==> src/rtl/fetch_buffer.sv <==
// Circular PC/instruction queue between the fetch and decode stages.
// Optional macro FETCH_ADEL_EN enables fetch address-error tagging on push.
module fetch_buffer #(
  parameter int DEPTH = 4
) (
  input  logic                     clk,
  input  logic                     reset,
  input  logic                     in_valid,
  input  logic [31:0]              in_pc,
  input  logic [31:0]              in_instr,
  output logic                     in_ready,
  output logic                     out_valid,
  input  logic                     out_ready,
  output logic [31:0]              out_pc,
  output logic [31:0]              out_instr,
  output logic                     out_adel,
  input  logic                     flush,
  output logic [$clog2(DEPTH):0]   count
);

  localparam int              PW       = $clog2(DEPTH);
  localparam logic [PW:0]     FULL_CNT = (PW+1)'(DEPTH);
  localparam logic [PW-1:0]   LAST     = PW'(DEPTH - 1);
  localparam logic [31:0]     RESET_PC = 32'h0000_3000;

  logic [31:0]   pc_mem    [DEPTH];
  logic [31:0]   instr_mem [DEPTH];
  logic [31:0]   store_instr;

  // Initializers give the post-reset state before the first reset edge.
  logic [PW-1:0] wr_ptr = '0;
  logic [PW-1:0] rd_ptr = '0;
  logic [PW:0]   cnt_q  = '0;

  logic push;
  logic pop;

  function automatic logic [PW-1:0] bump(input logic [PW-1:0] p);
    return (p == LAST) ? '0 : p + 1'b1;
  endfunction

  assign in_ready  = (cnt_q != FULL_CNT);
  assign out_valid = (cnt_q != '0);
  assign push      = in_valid && in_ready;
  assign pop       = out_valid && out_ready;
  assign count     = cnt_q;

  always_ff @(posedge clk) begin
    if (!reset || flush) begin
      wr_ptr <= '0;
      rd_ptr <= '0;
      cnt_q  <= '0;
    end else begin
      if (push) wr_ptr <= bump(wr_ptr);
      if (pop)  rd_ptr <= bump(rd_ptr);
      case ({push, pop})
        2'b10:   cnt_q <= cnt_q + 1'b1;
        2'b01:   cnt_q <= cnt_q - 1'b1;
        default: cnt_q <= cnt_q;
      endcase
    end
  end

  // Entry storage carries no reset; discarded entries are unreachable.
  always_ff @(posedge clk) begin
    if (push) begin
      pc_mem[wr_ptr]    <= in_pc;
      instr_mem[wr_ptr] <= store_instr;
    end
  end

`ifdef FETCH_ADEL_EN
  logic adel_mem [DEPTH];
  logic in_adel;

  assign in_adel     = (in_pc[1:0] != 2'b00) || (in_pc < RESET_PC) ||
                       (in_pc > 32'h0000_6FFC);
  assign store_instr = in_adel ? '0 : in_instr;

  always_ff @(posedge clk) begin
    if (push) adel_mem[wr_ptr] <= in_adel;
  end

  assign out_adel = out_valid && adel_mem[rd_ptr];
`else
  assign store_instr = in_instr;
  assign out_adel    = 1'b0;
`endif

  always_comb begin
    out_pc    = RESET_PC;
    out_instr = '0;
    if (out_valid) begin
      out_pc    = pc_mem[rd_ptr];
      out_instr = instr_mem[rd_ptr];
    end
  end

endmodule

==> config.mk <==
export PLATFORM = asap7
export DESIGN_NAME = fetch_buffer
export DESIGN_NICKNAME = d
export VERILOG_FILES = /design/src/rtl/fetch_buffer.sv
export SDC_FILE = /design/constraint.sdc
export NUM_CORES = 1
export LEC_CHECK = 0
export ABC_AREA = 1
export BUFFER_PORTS_ARGS = -buffer_cell BUFx3_ASAP7_75t_R
export CELL_PAD_IN_SITES_DETAIL_PLACEMENT = 2
export CELL_PAD_IN_SITES_GLOBAL_PLACEMENT = 2
export CORE_MARGIN = 1.5
export CORE_UTILIZATION = 31
export CORNER = TC
export DETAILED_ROUTE_END_ITERATION = 6
export GPL_TIMING_DRIVEN = 0
export PLACE_DENSITY = 0.81
export SETUP_SLACK_MARGIN = 50.0
export SKIP_LAST_GASP = 1
export SYNTH_ARGS = -nofsm -noshare
export SYNTH_HDL_FRONTEND = slang
export SYNTH_SLANG_ARGS = --single-unit
==> constraint.sdc <==
# times in ps, capacitances in fF
create_clock -name clk -period 245 [get_ports clk]
set_clock_uncertainty 10 [all_clocks]
set_input_delay 49 -clock clk [delete_from_list [all_inputs] [get_ports clk]]
set_output_delay 49 -clock clk [all_outputs]
set_load 3 [all_outputs]
==> asap7_excerpts/config.mk <==
# From asap7/config.mk (excerpt)
# The design's config.mk overrides what is set with ?=.
export DONT_USE_CELLS          = *x1p*_ASAP7* *xp*_ASAP7*
export DONT_USE_CELLS          += SDF* ICG*
export MIN_ROUTING_LAYER       ?= M2
export MIN_CLK_ROUTING_LAYER   ?= M4
export MAX_ROUTING_LAYER       ?= M7
==> asap7_excerpts/tech.lef <==
# From asap7/lef/asap7_tech_1x_201209.lef (excerpt)
LAYER M2
  TYPE ROUTING ;
  DIRECTION HORIZONTAL ;
  WIDTH 0.018 ;
  PITCH 0.045 0.036 ;
END M2
LAYER M3
  TYPE ROUTING ;
  DIRECTION VERTICAL ;
  PITCH 0.036 ;
  WIDTH 0.018 ;
END M3
LAYER M4
  TYPE ROUTING ;
  DIRECTION HORIZONTAL ;
  PITCH 0.048 ;
  WIDTH 0.024 ;
END M4
LAYER M5
  TYPE ROUTING ;
  DIRECTION VERTICAL ;
  PITCH 0.048 ;
  WIDTH 0.024 ;
END M5
LAYER M6
  TYPE ROUTING ;
  DIRECTION HORIZONTAL ;
  PITCH 0.064 ;
  WIDTH 0.032 ;
END M6
LAYER M7
  TYPE ROUTING ;
  DIRECTION VERTICAL ;
  PITCH 0.064 ;
  WIDTH 0.032 ;
  TYPE ROUTING ;
  DIRECTION VERTICAL ;
END M7
# From asap7/lef/asap7sc7p5t_28_R_1x_220121a.lef (excerpt)
SITE asap7sc7p5t
  CLASS CORE ;
  SIZE 0.054 BY 0.270 ;
END asap7sc7p5t
==> asap7_excerpts/setRC.tcl <==
# From asap7/setRC.tcl (excerpt)
# kohm/um and fF/um, for estimates until the routed wires are extracted.
set_layer_rc -layer M2 -resistance 4.62311E-02 -capacitance 1.84542E-01
set_layer_rc -layer M3 -resistance 3.63251E-02 -capacitance 1.53955E-01
set_layer_rc -layer M4 -resistance 2.03083E-02 -capacitance 1.89434E-01
set_layer_rc -layer M5 -resistance 1.93005E-02 -capacitance 1.71593E-01
set_layer_rc -layer M6 -resistance 1.18619E-02 -capacitance 1.76146E-01
set_layer_rc -layer M7 -resistance 1.25311E-02 -capacitance 1.47030E-01
set_wire_rc -signal -resistance 3.23151E-02 -capacitance 1.73323E-01
set_wire_rc -clock -resistance 5.13971E-02 -capacitance 1.44549E-01
==> asap7_excerpts/cells.lib <==
/* Excerpt of the cell library that the flow read, with its values unchanged. It holds, for a
   selection of cell families, the type with the most total area after synthesis of the first run.
   Some cells of the worst setup path after layout of the first run are included. Some of that
   path's arcs have their delay table, with only the index points near the path's slews and loads.
   Of an arc's conditions, only those that set its delay on the path are kept. Units and nominal
   conditions, the same in each file, are given once. Everything else is left out. */
/* asap7/lib/NLDM/asap7sc7p5t_AO_RVT_TT_nldm_211120.lib.gz */
library (asap7sc7p5t_AO_RVT_TT_nldm_211120) {
  delay_model : table_lookup;
  capacitive_load_unit (1,ff);
  leakage_power_unit : "1pW";
  time_unit : "1ps";
  voltage_unit : "1V";
  nom_temperature : 25;
  nom_voltage : 0.7;
  operating_conditions (PVT_0P7V_25C) {
    process : 1;
    temperature : 25;
    voltage : 0.7;
  }
  lu_table_template (delay_template_7x7_x1) {
    variable_1 : input_net_transition;
    variable_2 : total_output_net_capacitance;
  }
  cell (AO21x1_ASAP7_75t_R) {
    area : 0.08748;
    leakage_power () {
      value : 121.333;
    }
    pin (Y) {
      direction : output;
      function : "(A1 * A2) + (B)";
      max_capacitance : 46.08;
      timing () {
        related_pin : "B";
        timing_sense : positive_unate;
        timing_type : combinational;
        when : "(!A1 * A2)";
        cell_fall (delay_template_7x7_x1) {
          index_1 ("5, 10, 20");
          index_2 ("0.72, 1.44, 2.88");
          values ( \
            "20.81, 23.8612, 29.1279", \
            "22.0584, 25.1099, 30.3734", \
            "24.6174, 27.6486, 32.9208" \
          );
        }
      }
    }
    pin (A1) {
      direction : input;
      capacitance : 0.556025;
    }
    pin (A2) {
      direction : input;
      capacitance : 0.57002;
    }
    pin (B) {
      direction : input;
      capacitance : 0.570737;
    }
  }
  cell (AOI21x1_ASAP7_75t_R) {
    area : 0.11664;
    pin (Y) {
      direction : output;
      function : "(!A1 * !B) + (!A2 * !B)";
      max_capacitance : 23.04;
      timing () {
        related_pin : "A2";
        timing_sense : negative_unate;
        timing_type : combinational;
        cell_rise (delay_template_7x7_x1) {
          index_1 ("10, 20, 40");
          index_2 ("0.72, 1.44, 2.88, 5.76");
          values ( \
            "11.6247, 14.4887, 20.0967, 31.2791", \
            "14.1163, 17.1697, 22.8172, 33.9947", \
            "17.6764, 21.3561, 27.8388, 39.3208" \
          );
        }
      }
    }
    pin (A1) {
      direction : input;
      capacitance : 1.11252;
    }
    pin (A2) {
      direction : input;
      capacitance : 0.963289;
    }
    pin (B) {
      direction : input;
      capacitance : 1.13437;
    }
  }
}
/* asap7/lib/NLDM/asap7sc7p5t_INVBUF_RVT_TT_nldm_220122.lib.gz */
library (asap7sc7p5t_INVBUF_RVT_TT_nldm_211120) {
  lu_table_template (delay_template_7x7_x1) {
    variable_1 : input_net_transition;
    variable_2 : total_output_net_capacitance;
  }
  cell (BUFx12f_ASAP7_75t_R) {
    area : 0.26244;
    pin (Y) {
      direction : output;
      function : "A";
      max_capacitance : 368.64;
      timing () {
        related_pin : "A";
        timing_sense : positive_unate;
        timing_type : combinational;
        cell_fall (delay_template_7x7_x1) {
          index_1 ("10, 20, 40");
          index_2 ("5.76, 11.52, 23.04");
          values ( \
            "18.1214, 20.4883, 24.4453", \
            "21.6225, 23.9807, 27.9103", \
            "27.5888, 30.0249, 34.0631" \
          );
        }
      }
    }
    pin (A) {
      direction : input;
      capacitance : 2.34288;
    }
  }
  cell (BUFx2_ASAP7_75t_R) {
    area : 0.0729;
    leakage_power () {
      value : 136.426;
    }
    pin (Y) {
      direction : output;
      function : "A";
      max_capacitance : 92.16;
    }
    pin (A) {
      direction : input;
      capacitance : 0.534279;
    }
  }
  cell (BUFx3_ASAP7_75t_R) {
    area : 0.08748;
    pin (Y) {
      direction : output;
      function : "A";
      max_capacitance : 92.16;
      timing () {
        related_pin : "A";
        timing_sense : positive_unate;
        timing_type : combinational;
        cell_rise (delay_template_7x7_x1) {
          index_1 ("10, 20, 40");
          index_2 ("2.88, 5.76");
          values ( \
            "19.5031, 23.7218", \
            "22.7706, 26.961", \
            "28.069, 32.3295" \
          );
        }
      }
    }
    pin (A) {
      direction : input;
      capacitance : 0.62959;
    }
  }
  cell (INVx2_ASAP7_75t_R) {
    area : 0.05832;
    pin (Y) {
      direction : output;
      function : "!A";
      max_capacitance : 92.16;
      timing () {
        related_pin : "A";
        timing_sense : negative_unate;
        timing_type : combinational;
        cell_fall (delay_template_7x7_x1) {
          index_1 ("20, 40, 80");
          index_2 ("2.88, 5.76");
          values ( \
            "12.9774, 18.1067", \
            "17.2747, 24.2315", \
            "22.9061, 32.6405" \
          );
        }
      }
    }
    pin (A) {
      direction : input;
      capacitance : 1.19281;
    }
  }
}
/* asap7/lib/NLDM/asap7sc7p5t_OA_RVT_TT_nldm_211120.lib.gz */
library (asap7sc7p5t_OA_RVT_TT_nldm_211120) {
  cell (OAI21x1_ASAP7_75t_R) {
    area : 0.11664;
    leakage_power () {
      value : 140.085;
    }
    pin (Y) {
      direction : output;
      function : "(!A1 * !A2) + (!B)";
      max_capacitance : 46.08;
    }
    pin (A1) {
      direction : input;
      capacitance : 1.1124;
    }
    pin (A2) {
      direction : input;
      capacitance : 0.952497;
    }
    pin (B) {
      direction : input;
      capacitance : 1.25069;
    }
  }
}
/* asap7/lib/NLDM/asap7sc7p5t_SEQ_RVT_TT_nldm_220123.lib */
library (asap7sc7p5t_SEQ_RVT_TT_nldm_220123) {
  lu_table_template (delay_template_7x7) {
    variable_1 : input_net_transition;
    variable_2 : total_output_net_capacitance;
  }
  cell (DFFHQNx1_ASAP7_75t_R) {
    area : 0.2916;
    leakage_power () {
      value : 229.737;
    }
    pin (QN) {
      direction : output;
      function : "IQN";
      max_capacitance : 46.08;
      timing () {
        related_pin : "CLK";
        timing_sense : non_unate;
        timing_type : rising_edge;
        cell_rise (delay_template_7x7) {
          index_1 ("5, 10, 20, 40");
          index_2 ("1.44, 2.88, 5.76");
          values ( \
            "51.7585, 59.6949, 73.0025", \
            "53.4897, 61.4278, 74.7336", \
            "56.7494, 64.6866, 77.9935", \
            "62.1524, 70.0953, 83.3979" \
          );
        }
      }
    }
    pin (CLK) {
      direction : input;
      capacitance : 0.474736;
    }
    pin (D) {
      direction : input;
      capacitance : 0.558822;
    }
    ff (IQN,IQNN) {
      clocked_on : "CLK";
      next_state : "!D";
    }
  }
}
/* asap7/lib/NLDM/asap7sc7p5t_SIMPLE_RVT_TT_nldm_211120.lib.gz */
library (asap7sc7p5t_SIMPLE_RVT_TT_nldm_211120) {
  cell (NOR2x1_ASAP7_75t_R) {
    area : 0.08748;
    leakage_power () {
      value : 82.0628;
    }
    pin (Y) {
      direction : output;
      function : "(!A * !B)";
      max_capacitance : 46.08;
    }
    pin (A) {
      direction : input;
      capacitance : 1.00136;
    }
    pin (B) {
      direction : input;
      capacitance : 1.01718;
    }
  }
}
The excerpt's cells in the synthesized netlist of the first run
{ "synth_cells_by_type": {"columns": ["cell_type", "n", "total_area_um2"], "rows": [
  ["DFFHQNx1", 265, 77.274],
  ["AO21x1", 505, 44.177],
  ["NOR2x1", 269, 23.532],
  ["AOI21x1", 69, 8.048],
  ["BUFx2", 74, 5.395],
  ["BUFx3", 26, 2.274],
  ["OAI21x1", 9, 1.050],
  ["INVx2", 1, 0.058],
  ["other types (12)", 43, 3.907],
  ["all cells", 1261, 165.716]
]} }

Worst setup path after layout of the first run, arc by arc
Loads are pin plus wire capacitance. Wire resistance can move a delay away from a plain table lookup.
{ "layout_path_start": {"path_kind": "register to output", "launch_clk_at_ps": 84.4} }
{ "layout_path_arcs": {"columns": ["cell_type", "pins", "edges", "wire_delay_in_ps", "input_transition_ps", "fanout", "output_load_fF", "cell_delay_ps"], "rows": [
  ["DFFHQNx1", "CLK -> QN", "rise -> rise", 0.0, 16.9, 3, 3.78, 67.6],
  ["INVx2", "A -> Y", "rise -> fall", 0.7, 45.9, 2, 3.79, 20.3],
  ["BUFx12f", "A -> Y", "fall -> fall", 0.4, 24.1, 8, 17.27, 26.0],
  ["BUFx12f", "A -> Y", "fall -> fall", 3.0, 19.8, 5, 4.86, 20.9],
  ["AO21x1", "B -> Y", "fall -> fall", 1.0, 8.8, 1, 0.96, 22.8],
  ["AO21x1", "B -> Y", "fall -> fall", 0.1, 12.1, 1, 1.35, 25.2],
  ["AOI21x1", "A2 -> Y", "fall -> rise", 0.2, 14.4, 1, 1.85, 17.1],
  ["BUFx3", "A -> Y", "rise -> rise", 0.5, 28.1, 1, 3.39, 25.5]
]} }
{ "layout_capture": {"t_arrival_ps": 316.0, "required_time_ps": 186.0, "path_slack_ps": -130.0} }

==> results of run 1 <==
## tightest hold or removal path: cells and delay by family
family / cells / cell delay [ps]
buffers and inverters: 2 / 24
AO/OA/AOI/OAI: 2 / 39
## kinds of logic after synthesis
| kind of cell | Yosys count |
|---|---|
| xor gates and xnor gates | 1 |
| AOI/OAI and AO/OA | 593 |
| DFF | 265 |
| buffers and inverters | 118 |
| and+or+nand+nor | 283 |
| other | 1 |
## power by group through the flow
| stage | combinational, W | sequential [W] | clock [W] |
|---|---|---|---|
| global placement | 0.000662 | 0.00183 | 0 |
| finish | 0.000777 | 0.00180 | 0.00100 |
| floorplan | 0.000539 | 0.00182 | 0 |
| CTS | 0.000757 | 0.00180 | 0.00101 |
| detailed placement | 0.000670 | 0.00184 | 0 |
| global route | 0.000816 | 0.00181 | 0.00104 |
## registers in the layout, summed over array words and instances, names as in the netlist, named ones only
signal / flops
instr_mem: 128
rd_ptr: 2
pc_mem: 128
count: 3
wr_ptr: 2
## Yosys cell counts
master    number  share of area (%)
AND2x2         2               0.11
AND3x1         1              0.053
AO21x1       505                 27
AOI21x1       69                4.9
BUFx2         74                3.3
BUFx3         26                1.4
BUFx6f         5               0.44
DFFHQNx1     265                 47
INVx1         12               0.32
INVx2          1              0.035
NAND2x1        7               0.37
NAND2x2        1              0.088
NAND3x1        1              0.097
NOR2x1       269                 14
NOR3x1         1              0.097
OA21x2        10               0.62
OAI21x1        9               0.63
OR3x1          1              0.053
TIELOx1        1              0.026
XOR2x2         1              0.097
## layout make-up
type	count	share of cell area, %
repair buffers	343	15.1
flip-flops and latches	265	34.8
inverters	13	0.341
plain buffers	105	8.27
multi-input cells	878	36.3
clock inverters	2	0.223
well taps	170	2.23
tie cells	1	0.0197
clock buffers	24	2.77
## worst max path at each step
stage / from / to / slack [ps] / cells after the start
final: register / out_pc[0] / -130 / 7
after global routing: register / out_pc[0] / -145 / 7
after CTS: register / out_pc[4] / -133 / 7
after detailed placement: register / out_pc[1] / -98 / 7
after global placement: register / out_pc[1] / -99 / 7
after floorplan: count[2] / out_pc[12] / -28 / 4
## per-layer routing
| metal | vias to the layer above | share of wire, % | GRT usage (%) |
|---|---|---|---|
| M6 | 0 | 0 | 0 |
| M7 | - | 0 | 0 |
| M1 | 4992 | - | - |
| M2 | 7345 | 42 | 20.2 |
| M3 | 555 | 49 | 18.1 |
| M4 | 115 | 6.4 | 1.83 |
| M5 | 0 | 2.6 | 1.38 |
## repair_timing
item | in CTS | in global routing
setup endpoints to repair | 334 | 334
pin swaps | 30 | 11
hold buffers | 130 | 1
gates cloned | 23 | 9
setup buffers | 30 | 14
gates resized for setup | 231 | 69
endpoints found under the hold margin | 259 | 1
## stage by stage
stage          utilization, %  total power [W]  area (µm²)
2_1_floorplan               -          0.00236         168
3_3_place_gp             34.9          0.00250         184
3_5_place_dp             34.9          0.00251         184
4_1_cts                  40.7          0.00357         216
5_1_grt                  42.0          0.00367         222
6_report                 42.0          0.00358         222
==> results.txt, run 1 <==
status -> finished, violations left
failing checks -> negative setup slack
# setup viols final -> 334
Worst VDD drop -> 0.00495 V
drt drc -> 0
row cnt -> 85
number of CTS-inserted buffers -> 17
max-cap violations -> 0
Simple-Gate Fraction of Synth Area -> 15.1%
Layout Nets -> 1693
wire length on M2 -> 2130 µm
setup ws final -> -130 ps
Max FO, Critical Path -> 8
Die Area -> 682 µm²
slowest cell on the critical path -> DFFHQNx1
crit-path max cell delay -> 68 ps
M4 WL post-DR -> 325 µm
WL M3 -> 2490 µm
largest family of logic cells by synthesized area -> compound AO/OA/AOI/OAI gates
period utilization -> 153%
RSZ-0062 raised after global routing -> true
post-synthesis adder-cell area fraction -> 0%
Hold Fails Final Rpt -> 0
synth unique cells -> 20
Final HPWL DP -> 3150 µm
area share of xor/xnor cells in the synthesized design -> 0.0968%
CTS tree -> done
part of the power in registers -> 50.3%
cell total after placement -> 1568
CP Class -> reg -> out
WP data arrival -> 316 ps
Die X -> 26.1 µm
FF+latch count, synth -> 265
largest net degree at the start of global routing -> 23
final std cells w/o fill -> 1801
share of layout cells above drive strength 1 -> 31.2%
Worst-path clk slew -> 17 ps
antenna-violating nets left -> 0
clock latency on the worst-skew pair -> 85 ps
Rel. slew slack -> 72.8%
worst path required time -> 186 ps
Starting DRT DRC Count -> 126
Setup WS pre-CTS -> -98.4 ps
Hold WS -> 4.78 ps
synthesis-to-layout area growth -> 34.0%
post-synthesis sequential area ratio -> 46.6%
Syn Nets -> 1330
Buffers on Ports -> 137
commonest non-fill, non-tap cell in the layout -> AO21x1
hold depth -> 4
Sw Pwr -> 0.000953 W
Startpoint Class -> register
r2r endpoint -> instr_mem[0][3]
worst r2r src -> count[0]
fin crit period -> 375 ps
crit end category -> output pin
Leakage -> 238 nW
clock tree buffer depth -> 3
grt ovf -> 0
Syn. warnings -> 1
global-route wire length before repair -> 7360 µm
final max-slew violation count -> 0
PD cells -> 16100 nW/µm²
clock sinks -> 265
worst-path cell chain -> INVx2, BUFx12f, BUFx12f, AO21x1, AO21x1, AOI21x1, BUFx3
# fillers -> 3100
CP bufs+invs -> 4
HP Start -> in_valid
worst min-delay path class -> in -> reg
ant diodes -> 0
Syn Area/Cell -> 0.131 µm²
Cell Area, Synth -> 166 µm²
actual slew at the worst max-slew pin -> 87.1 ps
die height -> 26.1 µm
drt total wl -> 5070 µm
Multi-input gate area -> 80.5 µm²
post-synthesis compound-gate area fraction -> 32.8%
clock root cell -> BUFx8
htree depth -> 1
Total GRT Usage -> 8.59%
core box area -> 529 µm²
drt first pass iters -> 4
Starting Density -> 31.3%
flop-to-flop setup slack -> -83 ps
Reg area -> 77.3 µm²
R2R depth -> 12
routability cong. -> 0.536
vias in the first global route -> 12.7k
setup_tns -> -26604 ps
most frequent cells in the layout -> AO21x1 (505), DFFHQNx1 (264), NOR2x1 (254)
Pint -> 0.00263 W
DR vias/cell -> 7.22
via count -> 13.0k
Crit path max-delay family -> buffers and inverters
drt wl/cell -> 2.82 µm
f_max -> 2.67 GHz
Clock power frac -> 28.0%
combinational share of power -> 21.7%
Syn Inst Count -> 1261
WHS Endpoint -> wr_ptr[0]
Sw Share -> 26.6%
IO Pins -> 139
Note: power is estimated with default switching activity, not from simulation.
==> run 2, diff against run 1 <==
- ABC_AREA: 1 -> unset
- CORE_ASPECT_RATIO: unset -> 1.75
==> run 2 against run 1 <==
Compared with the run above: the flow still finishes with violations (negative setup slack); die area is 8.0% higher; critical path depth is 2 lower; sequential share of layout area is 2.7 points lower; critical path type unchanged; clock power is 9% lower; register-to-register slack better by 22 ps; largest cell class unchanged; global-route usage is 0.15 points lower; largest power group unchanged.
==> results.txt, run 2 <==
drt drc -> 0 (unchanged)
row cnt -> 117 (+38%)
cell total after placement -> 1768 (+13%)
Synth async-reset ratio -> 0% (unchanged)
drt wl/cell -> 2.81 µm (-0.33%)
crit end category -> output pin
Synth area leader -> DFFHQNx1
most frequent cells in the layout -> DFFHQNx1 (264), AO21x1 (244), BUFx3 (155)
Starting Density -> 31.3% (-0.050 points)
largest net degree at the start of global routing -> 27 (+17%)
CP Class -> reg -> out
RSZ-0062 raised after global routing -> true
Worst-path clk slew -> 19 ps (+2 ps)
Worst VDD drop -> 0.00565 V (+14%)
Syn Inst Count -> 1398 (+11%)
Die X -> 21.2 µm (-19%)
crit-path max cell delay -> 55 ps (-12 ps)
clock root cell -> BUFx8
WP data arrival -> 315 ps (about the same)
synth unique cells -> 25 (+25%)
clock tree buffer depth -> 3 (unchanged)
worst min-delay path class -> in -> reg
setup ws final -> -129 ps (+0.622 ps)
Syn. warnings -> 1 (unchanged)
share of layout cells above drive strength 1 -> 46.4% (+15 points)
Buffers on Ports -> 136 (-0.73%)
clock latency on the worst-skew pair -> 83 ps (-2 ps)
status -> finished, violations left
synthesis-to-layout area growth -> 34.5%
global-route wire length before repair -> 7870 µm (+7.0%)
antenna-violating nets left -> 0 (unchanged)
slowest cell on the critical path -> DFFHQNx1
commonest non-fill, non-tap cell in the layout -> DFFHQNx1
Setup WS pre-CTS -> -51.9 ps (+46.4 ps)
worst-path cell chain -> BUFx6f, BUFx2, OA211x2, OR3x1, BUFx3
clock sinks -> 265 (unchanged)
Max FO, Critical Path -> 10 (+2)
Syn Area/Cell -> 0.128 µm² (-2.5%)
CP bufs+invs -> 3 (-1)
f_max -> 2.67 GHz (+0.17%)
total power -> 0.00362 W (+1.2%)
Hold Fails Final Rpt -> 0 (unchanged)
die height -> 34.8 µm (+33%)
vias in the first global route -> 13.9k (+9.6%)
Main synth FF type -> DFFHQNx1
Total GRT Usage -> 8.44% (-0.15 points)
max-cap violations -> 0 (unchanged)
DR vias/cell -> 6.94 (-3.9%)
wire length on M2 -> 1980 µm (-6.9%)
Leakage -> 259 nW (+8.6%)
# setup viols final -> 327 (-2.1%)
Startpoint Class -> register
Layout Nets -> 1810 (+6.9%)
WL M3 -> 3150 µm (+27%)
failing checks -> negative setup slack
main area contributors after synthesis -> DFFHQNx1 (43%), AO21x1 (12%), OA211x2 (8.7%)
list of most frequent post-synthesis cells -> DFFHQNx1 (265), AO21x1 (244), INVx1 (137)
M4 WL post-DR -> 272 µm (-16%)
cell with the most instances after synthesis -> DFFHQNx1
FF+latch count, synth -> 265 (unchanged)
grt ovf -> 0 (unchanged)
final std cells w/o fill -> 1983 (+10%)
core box area -> 573 µm² (+8.3%)
period utilization -> 153% (-0.25 points)
top layer in use -> M7
area share of the largest cell type after synthesis -> 43.1% (-3.5 points)
routability cong. -> 0.543 (+1.4%)
PD cells -> 15000 nW/µm² (-6.7%)
Post-Route Utilization -> 42.1% (+0.095 points)
setup_tns -> -18262 ps (+8343 ps)
Cell Area, Synth -> 179 µm² (+8.1%)
Crit path max-delay family -> buffers and inverters
IO Pins -> 139 (unchanged)
Syn Nets -> 1467 (+10%)
Final HPWL DP -> 3740 µm (+19%)
drt total wl -> 5570 µm (+9.7%)
htree depth -> 1 (unchanged)
ant diodes -> 0 (unchanged)
final max-slew violation count -> 0 (unchanged)
worst path required time -> 186 ps (about the same)
number of CTS-inserted buffers -> 15 (-2)
Die Area -> 737 µm² (+8.0%)
fin crit period -> 374 ps (-0.622 ps)
drt first pass iters -> 4 (unchanged)
via count -> 13.8k (+5.8%)
post-synthesis sequential area ratio -> 43.1% (-3.5 points)
actual slew at the worst max-slew pin -> 75.5 ps (-11.6 ps)
CTS tree -> done
Rel. slew slack -> 76.4% (+3.6 points)
Starting DRT DRC Count -> 282 (+120%)
==> run 2: area by class of cell <==
cell class	count	area [µm²]
clock inverters	6	0.977
fillers	3395	332
well taps	234	6.82
clock buffers	19	4.97
plain buffers	123	21.7
multi-input cells	871	91.8
tie cells	1	0.0437
inverters	138	6.25
flip-flops and latches	265	77.3
repair buffers	325	31.2
repair inverters	1	0.102
==> run 2: kinds of logic after synthesis <==
family / synth area share, %
compound gates: 33.6
xor+xnor: 0.0895
buf+inv: 9.28
flops: 43.1
other cells: 0.0244
simple gates: 13.9
==> run 2: path summary, 6_finish.rpt <==
path	from	end	slack, ps	cells after the start
hold reg to reg	pc_mem[2][25]	pc_mem[2][25]	57	2
setup reg to reg	count[2]	instr_mem[0][18]	-61	9
hold / removal	reset	register	7	3
setup / recovery	register	out_pc[12]	-129	5
==> run 2: power breakdown <==
group	leakage, nW	switching, W	internal (W)
Combinational	191	0.000332	0.000500
Clock	8.41	0.000470	0.000440
Sequential	59.9	0.000219	0.00166
Total	259	0.00102	0.00260
==> run 2: timing repair <==
action                     in CTS  in global routing
hold endpoints to repair      260                  0
setup buffers                   7                 22
setup endpoints to repair     334                334
cloned                          8                 23
hold buffers                  130                  0
pin swaps                       4                  7
resized for setup              87                 77
==> run 2: metrics by stage <==
step                      hold slack, ps  area, µm²
after floorplan                     46.4        194
after global placement              56.7        212
after detailed placement            57.9        212
after CTS                           4.27        233
after global routing                2.68        241
final                               7.07        241
==> run 2: worst reg2reg max path, stage by stage, from the launching register on <==
cell	delay (ps)
DFFHQNx1	54
BUFx6f	22
BUFx4f	18
BUFx12f	18
BUFx3	19
OA211x2	45
BUFx6f	33
BUFx4	43
NOR2x2	13
AO21x1	16
==> run 2: per-layer routing <==
layer,vias to the layer above,track usage (%)
M1,5354,-
M2,7889,16.2
M3,421,20.5
M4,96,1.55
M5,3,1.93
M6,2,0
M7,-,0
==> run 3, diff against run 2 <==
- MAX_ROUTING_LAYER: unset -> M5
- RECOVER_POWER: unset -> 100
==> run 3 against run 2 <==
Compared with the run above: the flow still finishes with violations (negative setup slack); clock power is essentially flat; fmax rose by 0.67%; flip-flop and latch count is the same; hold slack got worse by 0.32 ps; sequential share of layout area up 0.55 points; worst setup slack gained 2.5 ps; register-to-register slack is essentially flat; design area fell by 1.7%; global-route usage is 2.7 points higher; die area stayed put; critical path type unchanged; largest cell class unchanged; largest power group unchanged.
==> results.txt, run 3 (synthesis gave the netlist of run 2 again) <==
Leakage -> 249 nW (-3.9%)
clock tree buffer depth -> 3 (unchanged)
period utilization -> 152% (-1.0 points)
Die X -> 21.2 µm (unchanged)
clock sinks -> 265 (unchanged)
Worst-path clk slew -> 18 ps (about the same)
antenna-violating nets left -> 0 (unchanged)
status -> finished, violations left
Starting DRT DRC Count -> 191 (-32%)
WP data arrival -> 313 ps (-2 ps)
drt wl/cell -> 2.75 µm (-2.0%)
row cnt -> 117 (unchanged)
Post-Route Utilization -> 41.3% (-0.71 points)
placed inst area -> 212 µm² (unchanged)
# fillers -> 3389 (-0.18%)
Total GRT Usage -> 11.1% (+2.7 points)
worst path required time -> 186 ps (about the same)
Hold WS -> 6.76 ps (-0.316 ps)
Buffers on Ports -> 136 (unchanged)
drt first pass iters -> 4 (unchanged)
DR vias/cell -> 6.93 (about the same)
largest net degree at the start of global routing -> 27 (unchanged)
Layout Nets -> 1791 (-1.0%)
IO Pins -> 139 (unchanged)
worst min-delay path class -> in -> reg
die height -> 34.8 µm (unchanged)
number of CTS-inserted buffers -> 15 (unchanged)
grt ovf -> 0 (unchanged)
routability cong. -> 0.587 (+7.9%)
Die Area -> 737 µm² (unchanged)
Rel. slew slack -> 76.6% (+0.15 points)
clock latency on the worst-skew pair -> 83 ps (about the same)
htree depth -> 1 (unchanged)
share of layout cells above drive strength 1 -> 45.8% (-0.59 points)
synthesis-to-layout area growth -> 32.2%
Setup WS pre-CTS -> -52.0 ps (-0.0757 ps)
fin crit period -> 372 ps (-2.47 ps)
f_max -> 2.69 GHz (+0.67%)
most frequent cells in the layout -> DFFHQNx1 (264), AO21x1 (244), BUFx2 (154)
# setup viols final -> 330 (+0.92%)
actual slew at the worst max-slew pin -> 75.0 ps (-0.470 ps)
total power -> 0.00361 W (-0.48%)
Hold Fails Final Rpt -> 0 (unchanged)
via count -> 13.6k (-1.1%)
commonest non-fill, non-tap cell in the layout -> DFFHQNx1
drt drc -> 0 (unchanged)
global-route wire length before repair -> 7940 µm (+0.94%)
final max-slew violation count -> 0 (unchanged)
failing checks -> negative setup slack
clock root cell -> BUFx8
Final HPWL DP -> 3740 µm (unchanged)
Starting Density -> 31.3% (unchanged)
drt total wl -> 5400 µm (-3.0%)
Worst VDD drop -> 0.00556 V (-1.6%)
crit end category -> output pin
vias in the first global route -> 13.9k (+0.40%)
core box area -> 573 µm² (unchanged)
RSZ-0062 raised after global routing -> true
Max FO, Critical Path -> 10 (unchanged)
max-cap violations -> 0 (unchanged)
CP Class -> reg -> out
CTS tree -> done
setup ws final -> -127 ps (+2.47 ps)
ant diodes -> 0 (unchanged)
Final Cell Area -> 237 µm² (-1.7%)
PD cells -> 15200 nW/µm² (+1.2%)
Startpoint Class -> register
[run 3: final timing paths]
check | cells past startpoint | slack [ps] | end | startpoint
min | 3 | 7 | register | reset
max reg2reg | 9 | -61 | pc_mem[0][0] | count[2]
min reg2reg | 2 | 57 | pc_mem[2][24] | pc_mem[2][24]
max | 5 | -127 | out_pc[12] | register
[run 3: metal layers]
metal,global-route usage (%),wire length [µm],vias to the layer above
M1,-,-,5317
M2,16.8,1960,7765
M3,20.7,3020,425
M4,1.27,246,113
M5,1.93,172,0
M6,-,0,0
M7,-,0,-
[run 3: area by class of cell]
class | instances | area, µm² | area share (%)
plain buffers | 123 | 20.6 | 8.69
multi-input cells | 872 | 91.9 | 38.8
repair buffers | 305 | 28.1 | 11.8
well taps | 234 | 6.82 | 2.88
clock inverters | 6 | 0.977 | 0.412
inverters | 138 | 6.24 | 2.63
repair inverters | 1 | 0.102 | 0.0431
tie cells | 1 | 0.0437 | 0.0185
clock buffers | 19 | 4.97 | 2.10
flip-flops and latches | 265 | 77.3 | 32.6
[run 3: stage by stage]
step                      TNS (ps)  std cells
after floorplan               -865       1398
after global placement       -6009       1768
after detailed placement     -6685       1768
after CTS                   -13244       1949
after global routing        -19968       1964
final                       -17379       1964
[run 3: where the power goes]
| group | switching (W) | total (W) | internal (W) | leakage (nW) |
|---|---|---|---|---|
| clock | 0.000468 | 0.000908 | 0.000440 | 8.41 |
| combinational | 0.000327 | 0.000817 | 0.000490 | 180 |
| sequential | 0.000218 | 0.00188 | 0.00166 | 59.9 |
| total | 0.00101 | 0.00361 | 0.00259 | 249 |
[run 3: worst max-delay path, cell delays in order, from the launching register on]
cell and delay [ps]:
DFFHQNx1 55, BUFx6f 28, BUFx2 40, OA211x2 43
OR3x1 35, BUFx3 25
[run 3: repair_timing]
| action | in CTS | in global routing |
|---|---|---|
| hold endpoints to repair | 260 | 0 |
| endpoints found under the setup margin | 334 | 334 |
| gates cloned | 13 | 4 |
| pin swaps | 8 | 6 |
| setup buffers | 13 | 11 |
| gates resized for setup | 92 | 34 |
| hold buffers | 130 | 0 |
